$ cat config.mk
export PLATFORM = ihp-sg13g2
export DESIGN_NAME = sw_debounce
export DESIGN_NICKNAME = d
export VERILOG_FILES = /design/src/rtl/sw_debounce.sv
export SDC_FILE = /design/constraint.sdc
export NUM_CORES = 1
export LEC_CHECK = 0
export ABC_AREA = 1
export BUFFER_PORTS_ARGS = -buffer_cell sg13g2_buf_4
export CORE_MARGIN = 24
export CORE_UTILIZATION = 42
export DETAILED_ROUTE_END_ITERATION = 6
export PLACE_DENSITY = 0.67
export SLEW_MARGIN = 5
export SYNTH_ARGS = -nofsm -noshare
export SYNTH_HDL_FRONTEND = slang
export SYNTH_SLANG_ARGS = --single-unit
$ cat constraint.sdc
create_clock -name clk -period 1.5 [get_ports clk]
set_clock_uncertainty 0.1 [all_clocks]
set_input_delay 0.075 -clock clk [delete_from_list [all_inputs] [get_ports clk]]
set_output_delay 0.075 -clock clk [all_outputs]
set_load 0.1 [all_outputs]
$ cat src/rtl/sw_debounce.sv
// Two-bank DIP-switch synchroniser and debouncer feeding the display multiplexer.
// Each bank is accepted only after its synchronised value has held for STABLE_CYCLES clocks.
`timescale 1ns/1ps
module sw_debounce #(
  parameter int WIDTH         = 4,
  parameter int SYNC_STAGES   = 2,
  parameter int STABLE_CYCLES = 60000,
  parameter bit ACTIVE_LOW    = 1'b1
) (
  input  logic             clk,
  input  logic             reset,
  input  logic [WIDTH-1:0] onboard_sw_raw,
  input  logic [WIDTH-1:0] bboard_sw_raw,
  output logic [WIDTH-1:0] onboard_sw,
  output logic [WIDTH-1:0] bboard_sw,
  output logic             sw_changed
);

  localparam int CNT_W = $clog2(STABLE_CYCLES);
  localparam logic [CNT_W-1:0] CNT_LAST = CNT_W'(STABLE_CYCLES - 1);
  localparam logic [WIDTH-1:0] RAW_IDLE = {WIDTH{ACTIVE_LOW}};

  logic [WIDTH-1:0] raw [2];
  logic [WIDTH-1:0] deb [2];
  logic             bank_upd [2];

  assign raw[0] = onboard_sw_raw;
  assign raw[1] = bboard_sw_raw;

  for (genvar b = 0; b < 2; b++) begin : g_bank
    logic [WIDTH-1:0] sync [SYNC_STAGES];
    logic [WIDTH-1:0] s;
    logic [WIDTH-1:0] cand, cand_nxt;
    logic [WIDTH-1:0] out_q, out_nxt;
    logic [CNT_W-1:0] cnt, cnt_nxt;
    logic             upd;

    // Sync flops idle at the pin level of logical 0 so reset release causes no spurious change
    always_ff @(posedge clk or posedge reset) begin
      if (reset) begin
        for (int i = 0; i < SYNC_STAGES; i++) sync[i] <= RAW_IDLE;
      end else begin
        sync[0] <= raw[b];
        for (int i = 1; i < SYNC_STAGES; i++) sync[i] <= sync[i-1];
      end
    end

    assign s = ACTIVE_LOW ? ~sync[SYNC_STAGES-1] : sync[SYNC_STAGES-1];

    always_comb begin
      cand_nxt = cand;
      cnt_nxt  = cnt;
      out_nxt  = out_q;
      upd      = 1'b0;
      if (s == out_q) begin
        cnt_nxt  = '0;
        cand_nxt = out_q;
      end else if (s != cand) begin
        cand_nxt = s;
        cnt_nxt  = CNT_W'(1);
      end else if (cnt == CNT_LAST) begin
        out_nxt = cand;
        cnt_nxt = '0;
        upd     = 1'b1;
      end else begin
        cnt_nxt = cnt + 1'b1;
      end
    end

    always_ff @(posedge clk or posedge reset) begin
      if (reset) begin
        cand  <= '0;
        cnt   <= '0;
        out_q <= '0;
      end else begin
        cand  <= cand_nxt;
        cnt   <= cnt_nxt;
        out_q <= out_nxt;
      end
    end

    assign deb[b]      = out_q;
    assign bank_upd[b] = upd;
  end

  // Registered alongside the output update, so the pulse coincides with the new value
  always_ff @(posedge clk or posedge reset) begin
    if (reset) sw_changed <= 1'b0;
    else       sw_changed <= bank_upd[0] | bank_upd[1];
  end

  assign onboard_sw = deb[0];
  assign bboard_sw  = deb[1];

endmodule

==> impl_metrics.env, run 1 <==
export IMPL_clock_latency_ns=0.33
export IMPL_wl_per_cell_um=19.0
export IMPL_cts_tree="built"
export IMPL_die_w_um=158
export IMPL_drv_fanout=1
export IMPL_finalWorstPathRequiredPeriod_ns=1.43
export IMPL_ir_worst_vdd_v=0.00654
export IMPL_die_h_um=158
export IMPL_sw_frac_of_total_pct=14.8
export IMPL_p_clk_share_pct=35.0
export IMPL_reg2reg_depth=9
export IMPL_yosysSeqAreaShare_pct=62.7
export IMPL_taps=0
export IMPL_io_pins=19
export IMPL_outcome="finished with violations"
export IMPL_p_seq_share_pct=62.4
export IMPL_first_pass_iters=4
export IMPL_cp_slowest_cell="dfrbpq_2"
export IMPL_reg2reg_slack_ns=0.07
export IMPL_cp_arrival_ns=1.54
export IMPL_crit_fanout=5
export IMPL_drtAntennaViolNets=0
export IMPL_htree_levels=4
export IMPL_hold_end="g_bank[0].sync[2]"
export IMPL_core_mm2=0.0116
export IMPL_setup_ws_ns=0.0730
export IMPL_synth_flop_cell="dfrbpq_1"
export IMPL_yosysTopAreaCell="dfrbpq_1"
export IMPL_r2r_start="g_bank[1].cnt[0]"
export IMPL_clock_root_buffer="buf_4"
export IMPL_failed_checks="fanout limit"
export IMPL_syn_inst=280
export IMPL_ys_top_cells_by_count="dfrbpq_1 (65), inv_1 (46), nor2_1 (42)"
export IMPL_place_port_buffers=18
export IMPL_grt_pass1_vias=1977
export IMPL_crit_type="flop to flop"
export IMPL_slew_headroom_pct=90.8
export IMPL_cts_buffers_inserted=17
export IMPL_grt_max_degree=17
export IMPL_cellInternalPower_mw=3.24
export IMPL_critPathRequiredTime_ns=1.62
export IMPL_setup_viol_count_final=0
export IMPL_multiInputGateArea_mm2=0.00161
export IMPL_n_antenna_cell=0
export IMPL_cp_num_buf_inv=0
export IMPL_initial_utilization_pct=43.7
export IMPL_rows=28
export IMPL_cpPeakStageDelay_ns=0.20
export IMPL_power_density_mw_per_mm2=615
export IMPL_gp_congestion=0.464
export IMPL_synth_area_leaders="dfrbpq_1 (63%), nor2_1 (6.0%), nor3_1 (5.4%)"
export IMPL_endpoint_kind="flop"
export IMPL_setup_worst_path_start_class="flop"
export IMPL_ys_ff_latch=65
export IMPL_drive_gt1_share_pct=16.6
export IMPL_drv_slew=0
export IMPL_drv_cap=0
export IMPL_yosys_warnings=1
export IMPL_dp_hpwl_um=4840
export IMPL_antenna_found_initial=0
export IMPL_path_delay_family="simple AND/OR/NAND/NOR gates"
export IMPL_fillers=646
export IMPL_nNetsFinal=359
export IMPL_synth_area_per_cell_um2=18.2
export IMPL_overflow=0
export IMPL_p_switching_mw=0.562
export IMPL_clock_path_buffers=2
export IMPL_syn_to_final_growth_pct=21.5
export IMPL_die_area_mm2=0.0250
export IMPL_hold_violations=0
export IMPL_p_leak_nw=373
export IMPL_area_sequential_mm2=0.00319
export IMPL_min_delay_start="g_bank[0].sync[6]"
export IMPL_post_route_drc_count=0
export IMPL_place_ws_ns=0.00588
export IMPL_hp_class="flop to flop"
export IMPL_wl_um=6870
export IMPL_grt_first_pass_wirelength_um=11400
export IMPL_p_comb_share_pct=2.6
export IMPL_synth_distinct_cells=21
export IMPL_synth_top_area_share_pct=62.7
export IMPL_vias=1941
export IMPL_via_per_inst=5.36
export IMPL_rsz0062_at_grt="yes"
export IMPL_clock_sinks=65
export IMPL_synth_nets=290
export IMPL_worst_slew_pin_slew_ns=0.230
export IMPL_initialDrtViolationCount=76
export IMPL_crit_chain="nand2_2 -> nor3_2 -> nand3_1 -> nor3_2 -> nand3_1 -> nor3_2 -> nand3_1 -> nand2_1 -> nor2_1"
export IMPL_clk_pin_slew_ns=0.03
export IMPL_holdWs_ns=0.0922
export IMPL_syn_area_mm2=0.00508
export IMPL_grt_total_usage_pct=4.15
export IMPL_post_route_period_util_pct=95.1
export IMPL_yosysMostFrequentCell="dfrbpq_1"
export IMPL_max_freq_mhz=701
export IMPL_holdPathStages=0
export IMPL_timing_rr_end="g_bank[1].cnt[15]"
==> cell families (layout without fill, tap and decap cells) <==
logic type / count (synthesis) / count (layout) / share of synthesized area (%)
xor+xnor: 16 / 16 / 4.57
flops: 65 / 65 / 62.7
mux: 8 / 8 / 2.86
simple gates: 132 / 132 / 23.0
compound gates: 4 / 4 / 0.714
buf+inv: 55 / 137 / 6.21
==> per-layer routing <==
layer	routed length (um)	vias to the layer above	GRT usage [%]	part of all wire, %
Metal5	0	-	0	0
Metal3	3270	16	7.29	48
Metal2	3560	829	9.56	52
Metal1	-	1096	-	-
Metal4	46	0	0	0.67
==> what timing repair did <==
| action | CTS | global route |
|---|---|---|
| resized for setup | 0 | 7 |
| endpoints found under the setup margin | 0 | 15 |
| hold buffers | 9 | 0 |
| setup buffers | 0 | 17 |
| hold endpoints to repair | 12 | 0 |
==> flip-flops by register name, summed over array words and instances, names as in the netlist <==
signal / cells
g_bank.cnt: 32
g_bank.sync: 16
g_bank.cand: 8
bboard_sw: 4
onboard_sw: 4
sw_changed: 1
==> cell usage in the layout, fill, tap and decap left out <==
cell            n
nand2_2         2
nor4_1          1
xor2_1          4
and3_1          1
nor4_2          1
mux2_1          8
nor2_2          3
nor2_1         41
buf_1          27
nor2b_1         3
nand2_1        22
a21oi_1         3
nand3_1        11
nand4_1         8
nor3_2         10
dfrbpq_2        3
o21ai_1         1
buf_4          19
and2_1          1
buf_2           4
xnor2_1        12
inv_2           2
dfrbpq_1       62
dlygate4sd3_1   9
inv_1          60
buf_8          16
nor3_1         28
==> cell type report <==
type / instances / area share, %
flip-flops and latches: 65 / 51.7
multi-input cells: 160 / 26.1
repair buffers: 58 / 10.4
clock buffers: 17 / 6.35
inverters: 47 / 4.20
clock inverters: 15 / 1.32
==> worst max path at each step <==
stage,endpoint,cells past startpoint,start,slack [ns]
global route,g_bank[1].cnt[15],9,g_bank[1].cnt[0],-0.04
CTS,g_bank[0].cnt[15],8,g_bank[0].cnt[0],0.007
detailed placement,g_bank[0].cnt[13],9,g_bank[0].cnt[0],0.006
global placement,g_bank[0].cnt[13],9,g_bank[0].cnt[0],0.06
finish,g_bank[1].cnt[15],9,g_bank[1].cnt[0],0.07
floorplan,g_bank[1].cnt[11],7,bboard_sw[2],0.06
==> stage by stage <==
step / total power [mW] / std cells / setup TNS (ns) / cell area (um^2) / utilization [%]
3_5_place_dp: 2.47 / 304 / 0 / 5390 / 46.3
2_1_floorplan: 2.44 / 280 / 0 / 5080 / -
3_3_place_gp: 2.47 / 304 / 0 / 5390 / 46.3
4_1_cts: 3.82 / 345 / 0 / 6010 / 51.7
6_report: 3.80 / 362 / 0 / 6170 / 53.1
5_1_grt: 3.92 / 362 / -0.137 / 6170 / 53.1
==> power by group through the flow <==
stage | clock, mW | sequential (mW) | combinational [mW]
2_1_floorplan | 0 | 2.39 | 0.0539
3_3_place_gp | 0 | 2.39 | 0.0820
3_5_place_dp | 0 | 2.39 | 0.0832
4_1_cts | 1.36 | 2.37 | 0.0981
5_1_grt | 1.43 | 2.37 | 0.113
6_report | 1.33 | 2.37 | 0.0993
Note: power is estimated with default switching activity, not from simulation.
==> inputs of run 2 (changes only) <==
--- a/config.mk
+++ b/config.mk
@@ -10,8 +10,8 @@
 export CORE_MARGIN = 24
 export CORE_UTILIZATION = 42
 export DETAILED_ROUTE_END_ITERATION = 6
+export GPL_TIMING_DRIVEN = 0
 export PLACE_DENSITY = 0.67
-export SLEW_MARGIN = 5
 export SYNTH_ARGS = -nofsm -noshare
 export SYNTH_HDL_FRONTEND = slang
 export SYNTH_SLANG_ARGS = --single-unit
==> run 2 against run 1 <==
The run ends with fanout limit, setup timing unresolved; utilization is 2.4 points higher; die area did not move; critical path depth up 6; via count up 7.3%; sequential share of layout area down 2.2 points; clock power hardly changed; hold slack better by 0.00087 ns; cell area increased by 4.4%; highest routed layer unchanged.
==> impl_metrics.env, run 2 (synthesis results as in run 1) <==
export IMPL_fin_cells=388
export IMPL_taps=0
export IMPL_grt_pass1_vias=2092
export IMPL_dp_hpwl_um=5080
export IMPL_endpoint_kind="flop"
export IMPL_vias=2083
export IMPL_initialDrtViolationCount=146
export IMPL_core_mm2=0.0116
export IMPL_finalWorstPathRequiredPeriod_ns=1.54
export IMPL_clock_sinks=65
export IMPL_first_pass_iters=4
export IMPL_crit_fanout=4
export IMPL_drv_slew=0
export IMPL_drv_cap=0
export IMPL_grt_first_pass_wirelength_um=12300
export IMPL_antenna_found_initial=0
export IMPL_gp_congestion=0.461
export IMPL_place_inst=311
export IMPL_worst_slew_pin_slew_ns=0.237
export IMPL_largest_reg_flops=32
export IMPL_rsz0062_at_grt="yes"
export IMPL_critPathRequiredTime_ns=1.62
export IMPL_nNetsFinal=385
export IMPL_post_route_drc_count=0
export IMPL_crit_type="flop to flop"
export IMPL_setup_ws_ns=-0.0417
export IMPL_grt_max_degree=17
export IMPL_place_port_buffers=18
export IMPL_drtAntennaViolNets=0
export IMPL_die_area_mm2=0.0250
export IMPL_rows=28
export IMPL_design_area_mm2=0.00645
export IMPL_drv_fanout=1
export IMPL_cts_tree="built"
export IMPL_cp_arrival_ns=1.66
export IMPL_syn_to_final_growth_pct=26.9
export IMPL_final_util_pct=55.4
export IMPL_setup_viol_count_final=1
export IMPL_largestRegisters="g_bank.cnt x32, g_bank.sync x16, g_bank.cand x8"
export IMPL_most_common_layout_cells="dfrbpq_1 (61), inv_1 (58), buf_1 (50), nor2_1 (36), nor3_1 (25)"
export IMPL_n_antenna_cell=0
export IMPL_failed_checks="fanout limit, setup timing"
export IMPL_post_route_period_util_pct=103
export IMPL_slew_headroom_pct=90.5
export IMPL_die_h_um=158
export IMPL_setup_worst_path_start_class="flop"
export IMPL_clk_pin_slew_ns=0.03
export IMPL_grt_total_usage_pct=4.55
export IMPL_hold_violations=0
export IMPL_clock_latency_ns=0.34
export IMPL_p_leak_nw=363
export IMPL_place_ws_ns=-0.0671
export IMPL_initial_utilization_pct=43.7
export IMPL_tns_ns=-0.0417
export IMPL_r2r_start="g_bank[1].cnt[0]"
export IMPL_htree_levels=4
export IMPL_final_common_cell="dfrbpq_1"
export IMPL_clock_path_buffers=2
export IMPL_clock_root_buffer="buf_4"
export IMPL_wl_um=7830
export IMPL_die_w_um=158
export IMPL_wl_per_cell_um=20.2
export IMPL_hp_class="flop to flop"
export IMPL_ir_worst_vdd_v=0.00458
export IMPL_regMostFlops="g_bank.cnt"
export IMPL_power_density_mw_per_mm2=594
export IMPL_drive_gt1_share_pct=20.4
export IMPL_outcome="finished with violations"
export IMPL_cts_buffers_inserted=17
export IMPL_max_freq_mhz=649
export IMPL_overflow=0
export IMPL_via_per_inst=5.37
export IMPL_min_delay_start="g_bank[1].sync[4]"
export IMPL_critical_path_startpoint="g_bank[1].cnt[0]"
export IMPL_place_area_mm2=0.00544
export IMPL_io_pins=19
run 2: changes by cell type in the layout (fill, tap and decap cells not counted), sizes merged:
cell and delta:
buf +26
run 2: timing repair:
action	4_1_cts	5_1_grt
pin swaps	0	18
setup endpoints to repair	11	25
gates resized for setup	4	23
hold buffers	9	0
setup buffers	0	37
hold endpoints to repair	10	0
run 2: power breakdown:
| group | internal, mW | switching, mW |
|---|---|---|
| Combinational | 0.0548 | 0.0567 |
| Sequential | 2.36 | 0.0146 |
| Clock | 0.834 | 0.514 |
run 2: cell type report:
class                           instances  area, um^2
Timing Repair Buffer                   76         782
Clock buffer                           17         392
Clock inverter                         15        81.6
Multi-Input combinational cell        160        1680
Inverter                               47         267
Fill cell                             622        5190
Sequential cell                        65        3190
Buffer                                  8        58.1
run 2: metrics by stage:
| stage | hold WS, ns | total power [mW] |
|---|---|---|
| 2_1_floorplan | 0.0258 | 2.44 |
| 3_3_place_gp | 0.0839 | 2.47 |
| 3_5_place_dp | 0.0842 | 2.48 |
| 4_1_cts | 0.0933 | 3.85 |
| 5_1_grt | 0.0959 | 3.96 |
| 6_report | 0.0931 | 3.83 |
run 2: worst max-delay path: stages, from the launching register on:
cell      delay [ns]
dfrbpq_2        0.20
nand2_2         0.07
nor3_2          0.16
buf_1           0.11
buf_1           0.06
buf_1           0.08
buf_1           0.08
buf_1           0.08
buf_1           0.07
buf_1           0.06
buf_1           0.07
buf_1           0.06
buf_1           0.06
buf_1           0.06
buf_1           0.06
nor3_1          0.04
run 2: worst paths after layout:
check	slack, ns	depth (start not counted)	to
max reg2reg	-0.04	15	g_bank[1].cnt[3]
min	0.09	0	g_bank[1].sync[0]
min reg2reg	0.09	0	g_bank[1].sync[0]
max in group asynchronous	0.39	6	onboard_sw[1]
min in group asynchronous	0.35	4	onboard_sw[3]
max	-0.04	15	g_bank[1].cnt[3]
run 2: metal layers:
metal	global-route usage (%)	wire, um
Metal5	0	0
Metal2	11.2	4350
Metal3	7.44	3380
Metal4	0	107
